Note: the PDK is modified. The flow below ran on ASAP7 with modified .lib files, in which the cells' delays, pin capacitances and power were randomly rescaled. The results are therefore not those of the original ASAP7. The other PDK files (.lef, .gds, wire RC) are unchanged.

## config.mk

```make
export PLATFORM = asap7
export DESIGN_NAME = queue_arbiter_flat
export DESIGN_NICKNAME = d
export VERILOG_FILES = /design/src/rtl/queue_arbiter_if.sv /design/src/rtl/queue_arbiter.sv /design/src/flat_wrapper.sv
export SDC_FILE = /design/constraint.sdc
export NUM_CORES = 1
export LEC_CHECK = 0
export BC_NLDM_LIB_FILES = /design/modified/asap7sc7p5t_AO_RVT_FF_nldm_211120.lib /design/modified/asap7sc7p5t_INVBUF_RVT_FF_nldm_220122.lib /design/modified/asap7sc7p5t_OA_RVT_FF_nldm_211120.lib /design/modified/asap7sc7p5t_SIMPLE_RVT_FF_nldm_211120.lib /design/modified/asap7sc7p5t_SEQ_RVT_FF_nldm_220123.lib
export BUFFER_PORTS_ARGS = -buffer_cell BUFx2_ASAP7_75t_R
export CAP_MARGIN = 30
export CORE_MARGIN = 1
export CORE_UTILIZATION = 52
export CORNER = BC
export DETAILED_ROUTE_END_ITERATION = 16
export HOLD_SLACK_MARGIN = 12.0
export PLACE_DENSITY = 0.84
export SYNTH_ARGS = -nofsm -noshare
export SYNTH_HDL_FRONTEND = slang
export SYNTH_SLANG_ARGS = --single-unit
```

## constraint.sdc

```tcl
# times in ps, capacitances in fF
create_clock -name Clk_i -period 200 [get_ports Clk_i]
set_input_delay 40 -clock Clk_i [delete_from_list [all_inputs] [get_ports Clk_i]]
set_output_delay 40 -clock Clk_i [all_outputs]
set_load 1 [all_outputs]
```

## src/rtl/queue_arbiter_if.sv

```systemverilog
// Requester and queue-side signal bundle for queue_arbiter.
// slave  : the arbiter's view (requests and queue flags in, grants and queue controls out).
// master : the environment's view (client blocks plus the queue instance).
interface queue_arbiter_if #(
  parameter int DATA_W = 8
);
  logic              ReqA_i,   ReqB_i;
  logic              RWA_i,    RWB_i;
  logic [DATA_W-1:0] DataA_i,  DataB_i;
  logic              GntA_o,   GntB_o;
  logic              ErrA_o,   ErrB_o;
  logic [DATA_W-1:0] RdataA_o, RdataB_o;
  logic              Q_En_o;
  logic              Q_RW_o;
  logic [DATA_W-1:0] Q_data_o;
  logic [DATA_W-1:0] Q_data_i;
  logic              Q_empty_i, Q_full_i;

  modport slave (
    input  ReqA_i, ReqB_i, RWA_i, RWB_i, DataA_i, DataB_i,
    input  Q_data_i, Q_empty_i, Q_full_i,
    output GntA_o, GntB_o, ErrA_o, ErrB_o, RdataA_o, RdataB_o,
    output Q_En_o, Q_RW_o, Q_data_o
  );

  modport master (
    output ReqA_i, ReqB_i, RWA_i, RWB_i, DataA_i, DataB_i,
    output Q_data_i, Q_empty_i, Q_full_i,
    input  GntA_o, GntB_o, ErrA_o, ErrB_o, RdataA_o, RdataB_o,
    input  Q_En_o, Q_RW_o, Q_data_o
  );
endinterface

```

## src/rtl/queue_arbiter.sv

```systemverilog
// Round-robin arbiter/sequencer placing two requesters onto one single-port
// byte queue. Each operation takes IDLE -> ISSUE -> DONE: the winner is
// latched in IDLE, the queue is accessed (or the access rejected) in ISSUE
// using the flags of that cycle, and the grant is pulsed in DONE.
module queue_arbiter #(
  parameter int DATA_W = 8
) (
  input  logic             Clk_i,
  input  logic             Rst_i,
  queue_arbiter_if.slave   bus
);

  typedef enum logic [1:0] {IDLE, ISSUE, DONE} state_t;

  state_t              state_q, state_d;
  logic                own_q,     own_d;      // 0 = A, 1 = B
  logic                prio_q,    prio_d;     // requester that wins a tie
  logic                op_rw_q,   op_rw_d;
  logic [DATA_W-1:0]   op_data_q, op_data_d;
  logic                err_q,     err_d;
  logic [DATA_W-1:0]   rd_q,      rd_d;

  logic legal;
  logic issue_en;
  logic grant;

  // Legality uses the flags as seen in ISSUE; pointers only move on that edge.
  assign legal    = op_rw_q ? ~bus.Q_full_i : ~bus.Q_empty_i;
  assign issue_en = (state_q == ISSUE) && legal;

  // Next-state and operation latching for the three-step sequence.
  always_comb begin
    // NOTE: every variable gets a default first so no path leaves one unassigned (no latch).
    state_d   = state_q;
    own_d     = own_q;
    prio_d    = prio_q;
    op_rw_d   = op_rw_q;
    op_data_d = op_data_q;
    err_d     = err_q;
    rd_d      = rd_q;
    case (state_q)
      IDLE: begin
        if (bus.ReqA_i || bus.ReqB_i) begin
          // B wins when alone, or when both request and B holds priority.
          own_d     = bus.ReqB_i && (!bus.ReqA_i || prio_q);
          op_rw_d   = own_d ? bus.RWB_i   : bus.RWA_i;
          op_data_d = own_d ? bus.DataB_i : bus.DataA_i;
          state_d   = ISSUE;
        end
      end
      ISSUE: begin
        err_d   = ~legal;
        // Captured before the pointer advance; zero unless this is a good pop.
        rd_d    = (legal && !op_rw_q) ? bus.Q_data_i : '0;
        state_d = DONE;
      end
      DONE: begin
        prio_d  = ~own_q;
        err_d   = 1'b0;
        state_d = IDLE;
      end
      default: state_d = IDLE;
    endcase
  end

  // State registers; synchronous reset drops any in-flight operation.
  always_ff @(posedge Clk_i) begin
    // NOTE: non-blocking assignments so every register samples pre-edge values.
    if (Rst_i) begin
      state_q   <= IDLE;
      own_q     <= 1'b0;
      prio_q    <= 1'b0;
      op_rw_q   <= 1'b0;
      op_data_q <= '0;
      err_q     <= 1'b0;
      rd_q      <= '0;
    end else begin
      state_q   <= state_d;
      own_q     <= own_d;
      prio_q    <= prio_d;
      op_rw_q   <= op_rw_d;
      op_data_q <= op_data_d;
      err_q     <= err_d;
      rd_q      <= rd_d;
    end
  end

  // Queue controls are quiet (all zero) whenever no access is issued.
  assign bus.Q_En_o   = issue_en;
  assign bus.Q_RW_o   = issue_en && op_rw_q;
  assign bus.Q_data_o = issue_en ? op_data_q : '0;

  // A reset arriving in DONE suppresses the grant of the dropped operation.
  assign grant        = (state_q == DONE) && !Rst_i;

  assign bus.GntA_o   = grant && !own_q;
  assign bus.GntB_o   = grant &&  own_q;
  assign bus.ErrA_o   = bus.GntA_o && err_q;
  assign bus.ErrB_o   = bus.GntB_o && err_q;
  assign bus.RdataA_o = bus.GntA_o ? rd_q : '0;
  assign bus.RdataB_o = bus.GntB_o ? rd_q : '0;

endmodule
```

## src/flat_wrapper.sv

```systemverilog
// flat-port wrapper written by rule: the top's interface ports become plain ports
module queue_arbiter_flat 
#(
  parameter int DATA_W = 8
)
  (Clk_i, Rst_i, bus_ReqA_i, bus_ReqB_i, bus_RWA_i, bus_RWB_i, bus_DataA_i, bus_DataB_i, bus_Q_data_i, bus_Q_empty_i, bus_Q_full_i, bus_GntA_o, bus_GntB_o, bus_ErrA_o, bus_ErrB_o, bus_RdataA_o, bus_RdataB_o, bus_Q_En_o, bus_Q_RW_o, bus_Q_data_o);
  queue_arbiter_if #(.DATA_W(DATA_W)) bus_i ();
  input  logic Clk_i;
  input  logic Rst_i;
  input wire logic [$bits(bus_i.ReqA_i)-1:0] bus_ReqA_i;
  input wire logic [$bits(bus_i.ReqB_i)-1:0] bus_ReqB_i;
  input wire logic [$bits(bus_i.RWA_i)-1:0] bus_RWA_i;
  input wire logic [$bits(bus_i.RWB_i)-1:0] bus_RWB_i;
  input wire logic [$bits(bus_i.DataA_i)-1:0] bus_DataA_i;
  input wire logic [$bits(bus_i.DataB_i)-1:0] bus_DataB_i;
  input wire logic [$bits(bus_i.Q_data_i)-1:0] bus_Q_data_i;
  input wire logic [$bits(bus_i.Q_empty_i)-1:0] bus_Q_empty_i;
  input wire logic [$bits(bus_i.Q_full_i)-1:0] bus_Q_full_i;
  output wire logic [$bits(bus_i.GntA_o)-1:0] bus_GntA_o;
  output wire logic [$bits(bus_i.GntB_o)-1:0] bus_GntB_o;
  output wire logic [$bits(bus_i.ErrA_o)-1:0] bus_ErrA_o;
  output wire logic [$bits(bus_i.ErrB_o)-1:0] bus_ErrB_o;
  output wire logic [$bits(bus_i.RdataA_o)-1:0] bus_RdataA_o;
  output wire logic [$bits(bus_i.RdataB_o)-1:0] bus_RdataB_o;
  output wire logic [$bits(bus_i.Q_En_o)-1:0] bus_Q_En_o;
  output wire logic [$bits(bus_i.Q_RW_o)-1:0] bus_Q_RW_o;
  output wire logic [$bits(bus_i.Q_data_o)-1:0] bus_Q_data_o;
  assign bus_i.ReqA_i = bus_ReqA_i;
  assign bus_i.ReqB_i = bus_ReqB_i;
  assign bus_i.RWA_i = bus_RWA_i;
  assign bus_i.RWB_i = bus_RWB_i;
  assign bus_i.DataA_i = bus_DataA_i;
  assign bus_i.DataB_i = bus_DataB_i;
  assign bus_i.Q_data_i = bus_Q_data_i;
  assign bus_i.Q_empty_i = bus_Q_empty_i;
  assign bus_i.Q_full_i = bus_Q_full_i;
  assign bus_GntA_o = bus_i.GntA_o;
  assign bus_GntB_o = bus_i.GntB_o;
  assign bus_ErrA_o = bus_i.ErrA_o;
  assign bus_ErrB_o = bus_i.ErrB_o;
  assign bus_RdataA_o = bus_i.RdataA_o;
  assign bus_RdataB_o = bus_i.RdataB_o;
  assign bus_Q_En_o = bus_i.Q_En_o;
  assign bus_Q_RW_o = bus_i.Q_RW_o;
  assign bus_Q_data_o = bus_i.Q_data_o;
  queue_arbiter #(.DATA_W(DATA_W)) u_core (.Clk_i(Clk_i), .Rst_i(Rst_i), .bus(bus_i));
endmodule
```

## asap7_excerpts/config.mk

```make
# From asap7/config.mk (excerpt)
# The design's config.mk overrides what is set with ?=.
export DONT_USE_CELLS          = *x1p*_ASAP7* *xp*_ASAP7*
export DONT_USE_CELLS          += SDF* ICG*
export PLACE_DENSITY ?= 0.60
export MIN_ROUTING_LAYER       ?= M2
export MIN_CLK_ROUTING_LAYER   ?= M4
export MAX_ROUTING_LAYER       ?= M7
```

## asap7_excerpts/tech.lef

```lef
# From asap7/lef/asap7_tech_1x_201209.lef (excerpt)
LAYER M2
  TYPE ROUTING ;
  DIRECTION HORIZONTAL ;
  WIDTH 0.018 ;
  PITCH 0.045 0.036 ;
END M2
LAYER M3
  TYPE ROUTING ;
  DIRECTION VERTICAL ;
  PITCH 0.036 ;
  WIDTH 0.018 ;
END M3
LAYER M4
  TYPE ROUTING ;
  DIRECTION HORIZONTAL ;
  PITCH 0.048 ;
  WIDTH 0.024 ;
END M4
LAYER M5
  TYPE ROUTING ;
  DIRECTION VERTICAL ;
  PITCH 0.048 ;
  WIDTH 0.024 ;
END M5
LAYER M6
  TYPE ROUTING ;
  DIRECTION HORIZONTAL ;
  PITCH 0.064 ;
  WIDTH 0.032 ;
END M6
LAYER M7
  TYPE ROUTING ;
  DIRECTION VERTICAL ;
  PITCH 0.064 ;
  WIDTH 0.032 ;
  TYPE ROUTING ;
  DIRECTION VERTICAL ;
END M7
# From asap7/lef/asap7sc7p5t_28_R_1x_220121a.lef (excerpt)
SITE asap7sc7p5t
  CLASS CORE ;
  SIZE 0.054 BY 0.270 ;
END asap7sc7p5t
```

## asap7_excerpts/setRC.tcl

```tcl
# From asap7/setRC.tcl (excerpt)
# Resistance in kohm and capacitance in fF, per um of wire. Final timing uses extracted values instead.
set_layer_rc -layer M2 -resistance 4.62311E-02 -capacitance 1.84542E-01
set_layer_rc -layer M3 -resistance 3.63251E-02 -capacitance 1.53955E-01
set_layer_rc -layer M4 -resistance 2.03083E-02 -capacitance 1.89434E-01
set_layer_rc -layer M5 -resistance 1.93005E-02 -capacitance 1.71593E-01
set_layer_rc -layer M6 -resistance 1.18619E-02 -capacitance 1.76146E-01
set_layer_rc -layer M7 -resistance 1.25311E-02 -capacitance 1.47030E-01
set_wire_rc -signal -resistance 3.23151E-02 -capacitance 1.73323E-01
set_wire_rc -clock -resistance 5.13971E-02 -capacitance 1.44549E-01
```

## asap7_excerpts/modified/cells.lib

```liberty
/* modified .lib (not the original values) */
/* Excerpt of the modified library that the flow read. It holds, for a selection of cell families,
   the type with the most instances after synthesis. It also covers part of the worst setup path
   after synthesis. Some of that path's arcs have their delay table, with only the index points near
   the path's slews and loads. The other tables are samples, cut to their first index points. All
   files have the units and conditions of the first. Everything else is left out. */
/* /design/modified/asap7sc7p5t_AO_RVT_FF_nldm_211120.lib (modified) */
library (asap7sc7p5t_AO_RVT_FF_nldm_211120) {
  delay_model : table_lookup;
  capacitive_load_unit (1,ff);
  leakage_power_unit : "1pW";
  time_unit : "1ps";
  voltage_unit : "1V";
  nom_voltage : 0.77;
  lu_table_template (delay_template_7x7_x1) {
    variable_1 : input_net_transition;
    variable_2 : total_output_net_capacitance;
  }
  cell (AO21x1_ASAP7_75t_R) {
    area : 0.08748;
    leakage_power () {
      value : 46.7486;
    }
    pin (Y) {
      direction : output;
      function : "(A1 * A2) + (B)";
      timing () {
        related_pin : "A1";
        timing_sense : positive_unate;
        timing_type : combinational;
        cell_rise (delay_template_7x7_x1) {
          index_1 ("5, 10, 20");
          index_2 ("0.72, 1.44");
          values ( \
            "8.61385, 10.2029", \
            "9.22719, 10.8188", \
            "10.2427, 11.8635" \
          );
        }
      }
    }
    pin (A1) {
      direction : input;
      capacitance : 0.651008;
      rise_capacitance : 0.651008;
      fall_capacitance : 0.642177;
    }
    pin (A2) {
      direction : input;
      capacitance : 0.665882;
      rise_capacitance : 0.665882;
      fall_capacitance : 0.665701;
    }
    pin (B) {
      direction : input;
      capacitance : 0.666186;
      rise_capacitance : 0.658159;
      fall_capacitance : 0.666186;
    }
  }
}
/* /design/modified/asap7sc7p5t_INVBUF_RVT_FF_nldm_220122.lib (modified) */
library (asap7sc7p5t_INVBUF_RVT_FF_nldm_211120) {
  lu_table_template (delay_template_7x7_x1) {
    variable_1 : input_net_transition;
    variable_2 : total_output_net_capacitance;
  }
  cell (BUFx2_ASAP7_75t_R) {
    area : 0.0729;
    leakage_power () {
      value : 47.8382;
    }
    pin (Y) {
      direction : output;
      function : "A";
      timing () {
        related_pin : "A";
        timing_sense : positive_unate;
        timing_type : combinational;
        cell_rise (delay_template_7x7_x1) {
          index_1 ("20, 40");
          index_2 ("2.88, 5.76, 11.52");
          values ( \
            "11.4461, 13.8611, 18.438", \
            "13.6786, 16.1015, 20.7221" \
          );
        }
      }
    }
    pin (A) {
      direction : input;
      capacitance : 0.807859;
      rise_capacitance : 0.807859;
      fall_capacitance : 0.807388;
    }
  }
  cell (INVx1_ASAP7_75t_R) {
    area : 0.04374;
    leakage_power () {
      value : 25.4406;
    }
    pin (Y) {
      direction : output;
      function : "!A";
      timing () {
        related_pin : "A";
        timing_sense : negative_unate;
        timing_type : combinational;
        cell_rise (delay_template_7x7_x1) {
          index_1 ("10, 20, 40");
          index_2 ("2.88, 5.76, 11.52");
          values ( \
            "10.8259, 17.3615, 30.3318", \
            "13.8239, 20.363, 33.2921", \
            "18.439, 26.3234, 39.4574" \
          );
        }
      }
    }
    pin (A) {
      direction : input;
      capacitance : 0.711065;
      rise_capacitance : 0.711025;
      fall_capacitance : 0.711065;
    }
  }
}
/* /design/modified/asap7sc7p5t_OA_RVT_FF_nldm_211120.lib (modified) */
library (asap7sc7p5t_OA_RVT_FF_nldm_211120) {
  lu_table_template (delay_template_7x7_x1) {
    variable_1 : input_net_transition;
    variable_2 : total_output_net_capacitance;
  }
  power_lut_template (power_template_7x7_x1) {
    variable_1 : input_transition_time;
    variable_2 : total_output_net_capacitance;
  }
  cell (OA21x2_ASAP7_75t_R) {
    area : 0.10206;
    leakage_power () {
      value : 118.393;
    }
    pin (Y) {
      direction : output;
      function : "(A1 * B) + (A2 * B)";
      timing () {
        related_pin : "A1";
        timing_sense : positive_unate;
        timing_type : combinational;
        cell_rise (delay_template_7x7_x1) {
          index_1 ("5, 10");
          index_2 ("1.44, 2.88, 5.76");
          values ( \
            "16.2535, 18.8833, 23.3879", \
            "17.7722, 20.4027, 24.9038" \
          );
        }
      }
      internal_power () {
        related_pin : "B";
        when : "(!A1 * A2)";
        rise_power (power_template_7x7_x1) {
          index_1 ("5, 10");
          index_2 ("1.44, 2.88");
          values ( \
            "0.305118, 0.319238", \
            "0.296827, 0.31001" \
          );
        }
      }
    }
    pin (A1) {
      direction : input;
      capacitance : 0.723478;
      rise_capacitance : 0.71384;
      fall_capacitance : 0.723478;
    }
    pin (A2) {
      direction : input;
      capacitance : 0.758733;
      rise_capacitance : 0.758733;
      fall_capacitance : 0.758653;
    }
    pin (B) {
      direction : input;
      capacitance : 0.744496;
      rise_capacitance : 0.744496;
      fall_capacitance : 0.736225;
    }
  }
}
/* /design/modified/asap7sc7p5t_SIMPLE_RVT_FF_nldm_211120.lib (modified) */
library (asap7sc7p5t_SIMPLE_RVT_FF_nldm_250407) {
  lu_table_template (delay_template_7x7) {
    variable_1 : input_net_transition;
    variable_2 : total_output_net_capacitance;
  }
  power_lut_template (power_template_7x7) {
    variable_1 : input_transition_time;
    variable_2 : total_output_net_capacitance;
  }
  cell (AND2x2_ASAP7_75t_R) {
    area : 0.08748;
    pin (Y) {
      direction : output;
      function : "(A * B)";
      timing () {
        related_pin : "A";
        timing_sense : positive_unate;
        timing_type : combinational;
        cell_rise (delay_template_7x7) {
          index_1 ("5, 10, 20");
          index_2 ("5.76, 11.52");
          values ( \
            "15.0501, 20.5852", \
            "15.7294, 21.2733", \
            "16.97, 22.5217" \
          );
        }
      }
    }
    pin (A) {
      direction : input;
      capacitance : 0.661667;
      rise_capacitance : 0.661667;
      fall_capacitance : 0.648456;
    }
    pin (B) {
      direction : input;
      capacitance : 0.675103;
      rise_capacitance : 0.674083;
      fall_capacitance : 0.675103;
    }
  }
  cell (AND3x1_ASAP7_75t_R) {
    area : 0.08748;
    cell_leakage_power : 58.0341;
    leakage_power () {
      value : 58.0341;
    }
    pin (Y) {
      direction : output;
      function : "(A * B * C)";
      timing () {
        related_pin : "B";
        timing_sense : positive_unate;
        timing_type : combinational;
        cell_rise (delay_template_7x7) {
          index_1 ("10, 20, 40");
          index_2 ("0.72, 1.44, 2.88");
          values ( \
            "12.403, 14.2209, 17.3382", \
            "13.7055, 15.5335, 18.6571", \
            "15.5956, 17.473, 20.668" \
          );
        }
      }
    }
    pin (A) {
      direction : input;
      capacitance : 0.764387;
      rise_capacitance : 0.763334;
      fall_capacitance : 0.764387;
    }
    pin (B) {
      direction : input;
      capacitance : 0.716563;
      rise_capacitance : 0.716563;
      fall_capacitance : 0.703493;
    }
    pin (C) {
      direction : input;
      capacitance : 0.755138;
      rise_capacitance : 0.755138;
      fall_capacitance : 0.741169;
    }
  }
  cell (MAJx2_ASAP7_75t_R) {
    area : 0.13122;
    cell_leakage_power : 95.3158;
    leakage_power () {
      value : 95.3158;
    }
    pin (Y) {
      direction : output;
      function : "(A * B) + (A * C) + (B * C)";
      timing () {
        related_pin : "A";
        timing_sense : positive_unate;
        timing_type : combinational;
        cell_rise (delay_template_7x7) {
          index_1 ("5, 10");
          index_2 ("1.44, 2.88");
          values ( \
            "11.2197, 12.9555", \
            "12.1948, 13.928" \
          );
        }
      }
    }
    pin (A) {
      direction : input;
      capacitance : 0.943927;
      rise_capacitance : 0.943927;
      fall_capacitance : 0.94349;
    }
    pin (B) {
      direction : input;
      capacitance : 1.7885;
      rise_capacitance : 1.7727;
      fall_capacitance : 1.7885;
    }
    pin (C) {
      direction : input;
      capacitance : 1.5402;
      rise_capacitance : 1.53655;
      fall_capacitance : 1.5402;
    }
  }
  cell (NAND2x1_ASAP7_75t_R) {
    area : 0.08748;
    cell_leakage_power : 37.9719;
    leakage_power () {
      value : 37.9719;
    }
    pin (Y) {
      direction : output;
      function : "(!A) + (!B)";
      timing () {
        related_pin : "A";
        timing_sense : negative_unate;
        timing_type : combinational;
        cell_rise (delay_template_7x7) {
          index_1 ("5, 10, 20");
          index_2 ("0.72, 1.44");
          values ( \
            "5.11826, 6.43975", \
            "6.20003, 7.52941", \
            "8.11424, 9.69599" \
          );
        }
      }
    }
    pin (A) {
      direction : input;
      capacitance : 1.23004;
      rise_capacitance : 1.23004;
      fall_capacitance : 1.19165;
    }
    pin (B) {
      direction : input;
      capacitance : 1.23183;
      rise_capacitance : 1.22999;
      fall_capacitance : 1.23183;
    }
  }
  cell (NOR2x1_ASAP7_75t_R) {
    area : 0.08748;
    cell_leakage_power : 27.5237;
    leakage_power () {
      value : 27.5237;
    }
    pin (Y) {
      direction : output;
      function : "(!A * !B)";
      timing () {
        related_pin : "A";
        timing_sense : negative_unate;
        timing_type : combinational;
        cell_rise (delay_template_7x7) {
          index_1 ("5, 10");
          index_2 ("0.72, 1.44, 2.88");
          values ( \
            "5.62883, 7.19599, 10.2612", \
            "6.63989, 8.25707, 11.3376" \
          );
        }
      }
      internal_power () {
        related_pin : "B";
        rise_power (power_template_7x7) {
          index_1 ("5, 10");
          index_2 ("0.72, 1.44");
          values ( \
            "0.588605, 0.602207", \
            "0.573481, 0.584762" \
          );
        }
      }
    }
    pin (A) {
      direction : input;
      capacitance : 1.1766;
      rise_capacitance : 1.13697;
      fall_capacitance : 1.1766;
    }
    pin (B) {
      direction : input;
      capacitance : 1.19253;
      rise_capacitance : 1.19253;
      fall_capacitance : 1.19041;
    }
  }
  cell (OR4x1_ASAP7_75t_R) {
    area : 0.10206;
    cell_leakage_power : 36.1938;
    leakage_power () {
      value : 36.1938;
    }
    pin (Y) {
      direction : output;
      function : "(A) + (B) + (C) + (D)";
      timing () {
        related_pin : "A";
        timing_sense : positive_unate;
        timing_type : combinational;
        cell_rise (delay_template_7x7) {
          index_1 ("5, 10");
          index_2 ("0.72, 1.44");
          values ( \
            "7.14906, 8.62515", \
            "8.17054, 9.6484" \
          );
        }
      }
    }
    pin (A) {
      direction : input;
      capacitance : 0.630653;
      rise_capacitance : 0.630653;
      fall_capacitance : 0.629165;
    }
    pin (B) {
      direction : input;
      capacitance : 0.589099;
      rise_capacitance : 0.578058;
      fall_capacitance : 0.589099;
    }
    pin (C) {
      direction : input;
      capacitance : 0.587841;
      rise_capacitance : 0.575679;
      fall_capacitance : 0.587841;
    }
    pin (D) {
      direction : input;
      capacitance : 0.605225;
      rise_capacitance : 0.592003;
      fall_capacitance : 0.605225;
    }
  }
}
/* /design/modified/asap7sc7p5t_SEQ_RVT_FF_nldm_220123.lib (modified) */
library (asap7sc7p5t_SEQ_RVT_FF_nldm_220123) {
  lu_table_template (delay_template_7x7) {
    variable_1 : input_net_transition;
    variable_2 : total_output_net_capacitance;
  }
  power_lut_template (passive_power_template_7x1) {
    variable_1 : input_transition_time;
  }
  cell (DFFHQNx1_ASAP7_75t_R) {
    area : 0.2916;
    leakage_power () {
      value : 85.8979;
    }
    pin (QN) {
      direction : output;
      function : "IQN";
      timing () {
        related_pin : "CLK";
        timing_sense : non_unate;
        timing_type : rising_edge;
        cell_fall (delay_template_7x7) {
          index_1 ("5, 10");
          index_2 ("0.72, 1.44, 2.88");
          values ( \
            "26.7434, 29.7049, 34.4994", \
            "28.0092, 30.9732, 35.7689" \
          );
        }
      }
    }
    pin (CLK) {
      direction : input;
      capacitance : 0.52201;
      rise_capacitance : 0.517449;
      fall_capacitance : 0.52201;
      internal_power () {
        when : "(!D * !QN)";
        fall_power (passive_power_template_7x1) {
          index_1 ("5, 10, 20");
          values ( \
            "0.854027, 0.847134, 0.840998" \
          );
        }
      }
    }
    pin (D) {
      direction : input;
      capacitance : 0.62135;
      rise_capacitance : 0.62135;
      fall_capacitance : 0.619256;
    }
    ff (IQN,IQNN) {
      clocked_on : "CLK";
      next_state : "!D";
    }
  }
}
```

(results with the modified .lib)
; ---- After elaboration in Yosys (flattened, before gate mapping)
; Cells that the tools add are included.
[totals]
reg_bits = 22
input_bits = 32
[op_classes]
mux = 10
n_reduce_logical = 18
bitwise_logic = 4
n_eq_ne = 3
[op_table]
columns = op, n
row1 = $mux 8, 5
row2 = $logic_and 1x1->1, 9
row3 = $logic_not 1->1, 4
row4 = $not 1->1, 4
row5 = $pmux 2 s2, 1
row6 = $eq 2x1->1 const B, 1
row7 = $eq 2x2->1 const B, 1
row8 = $logic_not 2->1, 1
row9 = $logic_or 1x1->1, 2
row10 = $mux 1, 2
row11 = $mux 2, 1
row12 = $ne 2x1->1 const B, 1
row13 = $pmux 1 s2, 1
row14 = $reduce_and 2->1, 1
row15 = $reduce_bool 2->1, 1

; ---- Logic depth before layout (Yosys ltp)
[logic_depth]
ltp_word = 4
depth_mapped = 4
depth_no_buf = 3

; ---- Worst setup path after synthesis
; OpenSTA, ideal clock, no wires.
[synth_timing]
path_type = register to output
startpoint = reg u_core.state_q[0]
endpoint = out bus_Q_data_o[0]
path_stages_with_launch = 5
required_ps = 160.0
arrival_ps = 95.5
path_slack_ps = 64.5
cell_sequence = DFFHQNx1 -> INVx1 -> BUFx2 -> AND2x2 -> AND3x1
[synth_via]
elab_chain_cells = 3
[synth_rtl]
columns = element, line_no
row1 = "start, declared", queue_arbiter.sv:15  ; state_t state_q, state_d;
row2 = "start signal, assigned", queue_arbiter.sv:78  ; state_q <= state_d;
row3 = $eq 2x1->1, queue_arbiter.sv:29  ; assign issue_en = (state_q == ISSUE) && legal;
row4 = $logic_and 1x1->1, queue_arbiter.sv:29
row5 = $mux 8, queue_arbiter.sv:91  ; assign bus.Q_data_o = issue_en ? op_data_q : '0;
row6 = "end, declared", flat_wrapper.sv:27  ; output wire logic [$bits(bus_i.Q_data_o)-1:0] bus_Q_data_o;
; Every way passes these cells.

; ---- Final worst setup path
[layout_timing]
startpoint = reg u_core.state_q[0]
endpoint = out bus_GntB_o
[layout_via]
elab_chain_cells = 3
[layout_rtl]
columns = element, line_no
row1 = $eq 2x2->1, queue_arbiter.sv:94  ; assign grant = (state_q == DONE) && !Rst_i;
row2 = $logic_and 1x1->1, queue_arbiter.sv:94
row3 = $logic_and 1x1->1, queue_arbiter.sv:97  ; assign bus.GntB_o = grant && own_q;
row4 = "end, declared", flat_wrapper.sv:20  ; output wire logic [$bits(bus_i.GntB_o)-1:0] bus_GntB_o;
; Every way passes these cells.

; ---- The excerpt's cells in the synthesized netlist
[synth_cell_usage]
columns = cell, n, area_um2
row1 = INVx1, 24, 1.050
row2 = DFFHQNx1, 22, 6.415
row3 = NOR2x1, 20, 1.750
row4 = OA21x2, 18, 1.837
row5 = AND3x1, 12, 1.050
row6 = BUFx2, 11, 0.802
row7 = AO21x1, 10, 0.875
row8 = NAND2x1, 10, 0.875
row9 = AND2x2, 5, 0.437
row10 = OR4x1, 2, 0.204
row11 = MAJx2, 1, 0.131
row12 = other types (9), 32, 4.549
row13 = total, 167, 19.975

; ---- Cell delays on the worst setup path before layout
; OpenSTA, ideal clock, no wires.
[synth_launch]
path_type = register to output
launch_clk_at_ps = 0.0
[synth_arcs]
columns = cell, arc, edge_in_out, in_slew_ps, fanout, output_load_fF, cell_delay_ps
row1 = DFFHQNx1, CLK to QN, rise to fall, 0.0, 4, 2.81, 33.0
row2 = INVx1, A to Y, fall to rise, 20.2, 5, 3.54, 15.4
row3 = BUFx2, A to Y, rise to rise, 21.4, 10, 7.19, 15.2
row4 = AND2x2, A to Y, rise to rise, 14.4, 10, 7.35, 17.8
row5 = AND3x1, B to Y, rise to rise, 17.9, 1, 1.00, 14.1
[synth_capture]
arrival_ps = 95.5
required_ps = 160.0
path_slack_ps = 64.5

(results with the modified .lib)
==> results.toml <==
[grt]
grt_pass1_vias = 1597
grt.overflow.total = 0
grt_pass1_wl_um = 662
grtUsageTotal_pct = 7.72
grt_max_degree = 22

[cells_and_area]
num_antenna_cells = 0
nets = 255
fin_util_pct = 68.8
syn_to_final_growth_pct = 25.9
drive_above_1_share_pct = 41.6
fillers = 215

[clock_tree]
cts_tree = "built"
cts_inserted_buffers = 3
hold_buffers = 0
ctsRootBufferMaster = "BUFx2"
cts_sinks = 22
ctsResizeCount = 0
h-tree-depth = 1
max-clock-path-buffers = 2
clk_pin_slew_ps = 15
clk_latency_ps = 21
cts_setup_buffers = 0

[place]
dp_hpwl_um = 322
pre_cts_ws_ps = 38.1
gp_congestion = 0.486
portBuffers = 61

[detailed_routing]
drtIter0Drc = 44
drc = 0
via_per_inst = 6.09
vias = 1614
wire_per_inst_um = 1.51
m3WireLength_um = 187
drt-total-wl_um = 400
m2_length_um = 131
m4_length_um = 35
drtAntennaViolNets = 0
drt-pass1-iter-count = 3

[setup_path]
crit_chain = "INVx1, OR4x1, INVx1, BUFx2"
critPathLaunchType = "flip-flop"
worstSetupPathType = "flip-flop to output port"
critPathArrivalTime_ps = 145
max_stage_delay_ps = 42
rrSetupSlack_ps = 61
crit_required_ps = 160
path_common_cell = "INVx1"
crit_path_end_kind = "output port"
path_max_fanout = 10
crit_path_top_delay_cell = "OR4x1"

[timing]
skew_ps = 1.47
worstMarginPinSlew_ps = 69.7
setup_viol = 0
final-hold-violation-count = 0
layout_setup_ws_ps = 14.7
timing.final.crit_share_pct = 92.7
max_freq_mhz = 5400
tns_ps = 0
period_minus_slack_ps = 185
rsz0062_at_grt = "false"
max_slew_margin_pct = 78.2
slew_violations = 0

[pwr]
powerDensity_nw_per_um2 = 17500
power_leakage_nw = 8.92
combPwrFrac_pct = 30.0
switchingPower_uw = 124
power.internal_uw = 317
seqPwrFrac_pct = 51.9
peakVddDrop_v = 0.00622
p_sw_share_pct = 28.1
power.total_uw = 441
clkPwrFrac_pct = 18.1

[die]
core_um2 = 36.6
die_width_um = 8.20
initial_core_util_pct = 54.6
ios = 62
rows = 22
dieArea_um2 = 67.2
die_y_um = 8.20

[yosys]
ys_warn_count = 1
synth_area_leaders = "DFFHQNx1, AOI221x1, OA21x2, NOR2x1, AND3x1"
syn_area_per_cell_um2 = 0.120
syn_nets = 199
synth.distinct_cells = 20
ys_ff_latch = 22
syn-cell-area_um2 = 20.0
yosysSeqAreaShare_pct = 32.1
synth_top_area_share_pct = 32.1
synth_top_area_cell = "DFFHQNx1"
synth_cells = 167

[worst_hold_path]
hold_class = "input pin to flip-flop"

[run]
maxCapViolations = 0

[status]
status = "finished, final reports clean"
-- worst max-delay path: cells and delay by family (launching register included) --
kind	cells	cell delay [ps]
AND/OR/NAND/NOR	1	42
flip-flops	1	39
buffers and inverters	3	41
-- through the flow --
stage	std cells	hold WS, ps	cell area [µm²]
detailed placement	262	32.7	24.9
global placement	262	32.5	24.9
finish	265	28.9	25.2
global route	265	29.6	25.2
floorplan	167	31.3	20.0
CTS	265	29.0	25.2
-- Yosys cell counts --
master and n:
INVx1 24, OR3x1 1, BUFx6f 1, NAND2x1 10, AOI221x1 9, AOI21x1 8, AO21x1 10, AOI211x1 1
MAJx2 1, DFFHQNx1 22, OR4x1 2, OA21x2 18, OAI21x1 2, NOR2x1 20, BUFx3 1, AND5x1 8
AND2x2 5, OA211x2 1, AND3x1 12, BUFx2 11
-- power by group through the flow --
stage,registers [mW],clock network (mW),logic [mW]
3_5_place_dp,0.235,0,0.132
5_1_grt,0.230,0.0838,0.137
6_report,0.229,0.0799,0.132
3_3_place_gp,0.235,0,0.131
2_1_floorplan,0.234,0,0.109
4_1_cts,0.229,0.0805,0.132
-- placed cells by master (no fill, tap or decap), drive strengths merged --
cell | netlist | routed
OR3 | 1 | 1
NAND2 | 10 | 10
AOI211 | 1 | 1
INV | 24 | 24
OA21 | 18 | 18
AO21 | 10 | 10
AND5 | 8 | 8
AND3 | 12 | 12
OA211 | 1 | 1
OAI21 | 2 | 2
BUF | 13 | 67
NOR2 | 20 | 20
AOI221 | 9 | 9
OR4 | 2 | 2
MAJ | 1 | 1
AND2 | 5 | 5
DFFHQN | 22 | 22
AOI21 | 8 | 8
-- layout make-up --
class / count / area, µm² / share of cell area [%]
well taps: 44 / 1.28 / 5.10
repair buffers: 64 / 4.71 / 18.7
flip-flops and latches: 22 / 6.42 / 25.5
clock buffers: 3 / 0.219 / 0.870
multi-input cells: 108 / 11.5 / 45.6
inverters: 24 / 1.05 / 4.17
-- kinds of logic (layout without fill, tap and decap cells) --
| group | after synthesis | in the layout | synth area share (%) |
|---|---|---|---|
| AND/OR/NAND/NOR | 58 | 58 | 26.7 |
| buffers and inverters | 37 | 91 | 10.4 |
| flip-flops | 22 | 22 | 32.1 |
| AO/OA/AOI/OAI | 49 | 49 | 30.1 |
| adder cells (fa/ha/maj) | 1 | 1 | 0.657 |
-- per-layer routing --
layer  GRT usage (%)  vias up  part of all wire (%)
M7                 0        -                     0
M6                 0        0                     0
M5              5.28        0                    12
M4              3.26       48                   8.8
M3              15.2      102                    47
M2              14.4      781                    33
M1                 -      683                     -
-- path summary, 6_finish.rpt --
| check | start | to | cells past startpoint |
|---|---|---|---|
| worst min register to register | u_core.op_data_q[5] | u_core.op_data_q[5] | 1 |
| worst max register to register | u_core.state_q[1] | u_core.op_data_q[0] | 3 |
| worst min-delay path | Rst_i | u_core.err_q | 2 |
| worst max-delay path | u_core.state_q[0] | bus_GntB_o | 4 |
-- flip-flops by register name (all words and copies together) (netlist names) --
| name | count |
|---|---|
| u_core.own_q | 1 |
| u_core.state_q | 2 |
| u_core.err_q | 1 |
| u_core.prio_q | 1 |
| u_core.op_data_q | 8 |
| u_core.rd_q | 8 |
| u_core.op_rw_q | 1 |
No activity file was read; power rests on OpenSTA's default activity.
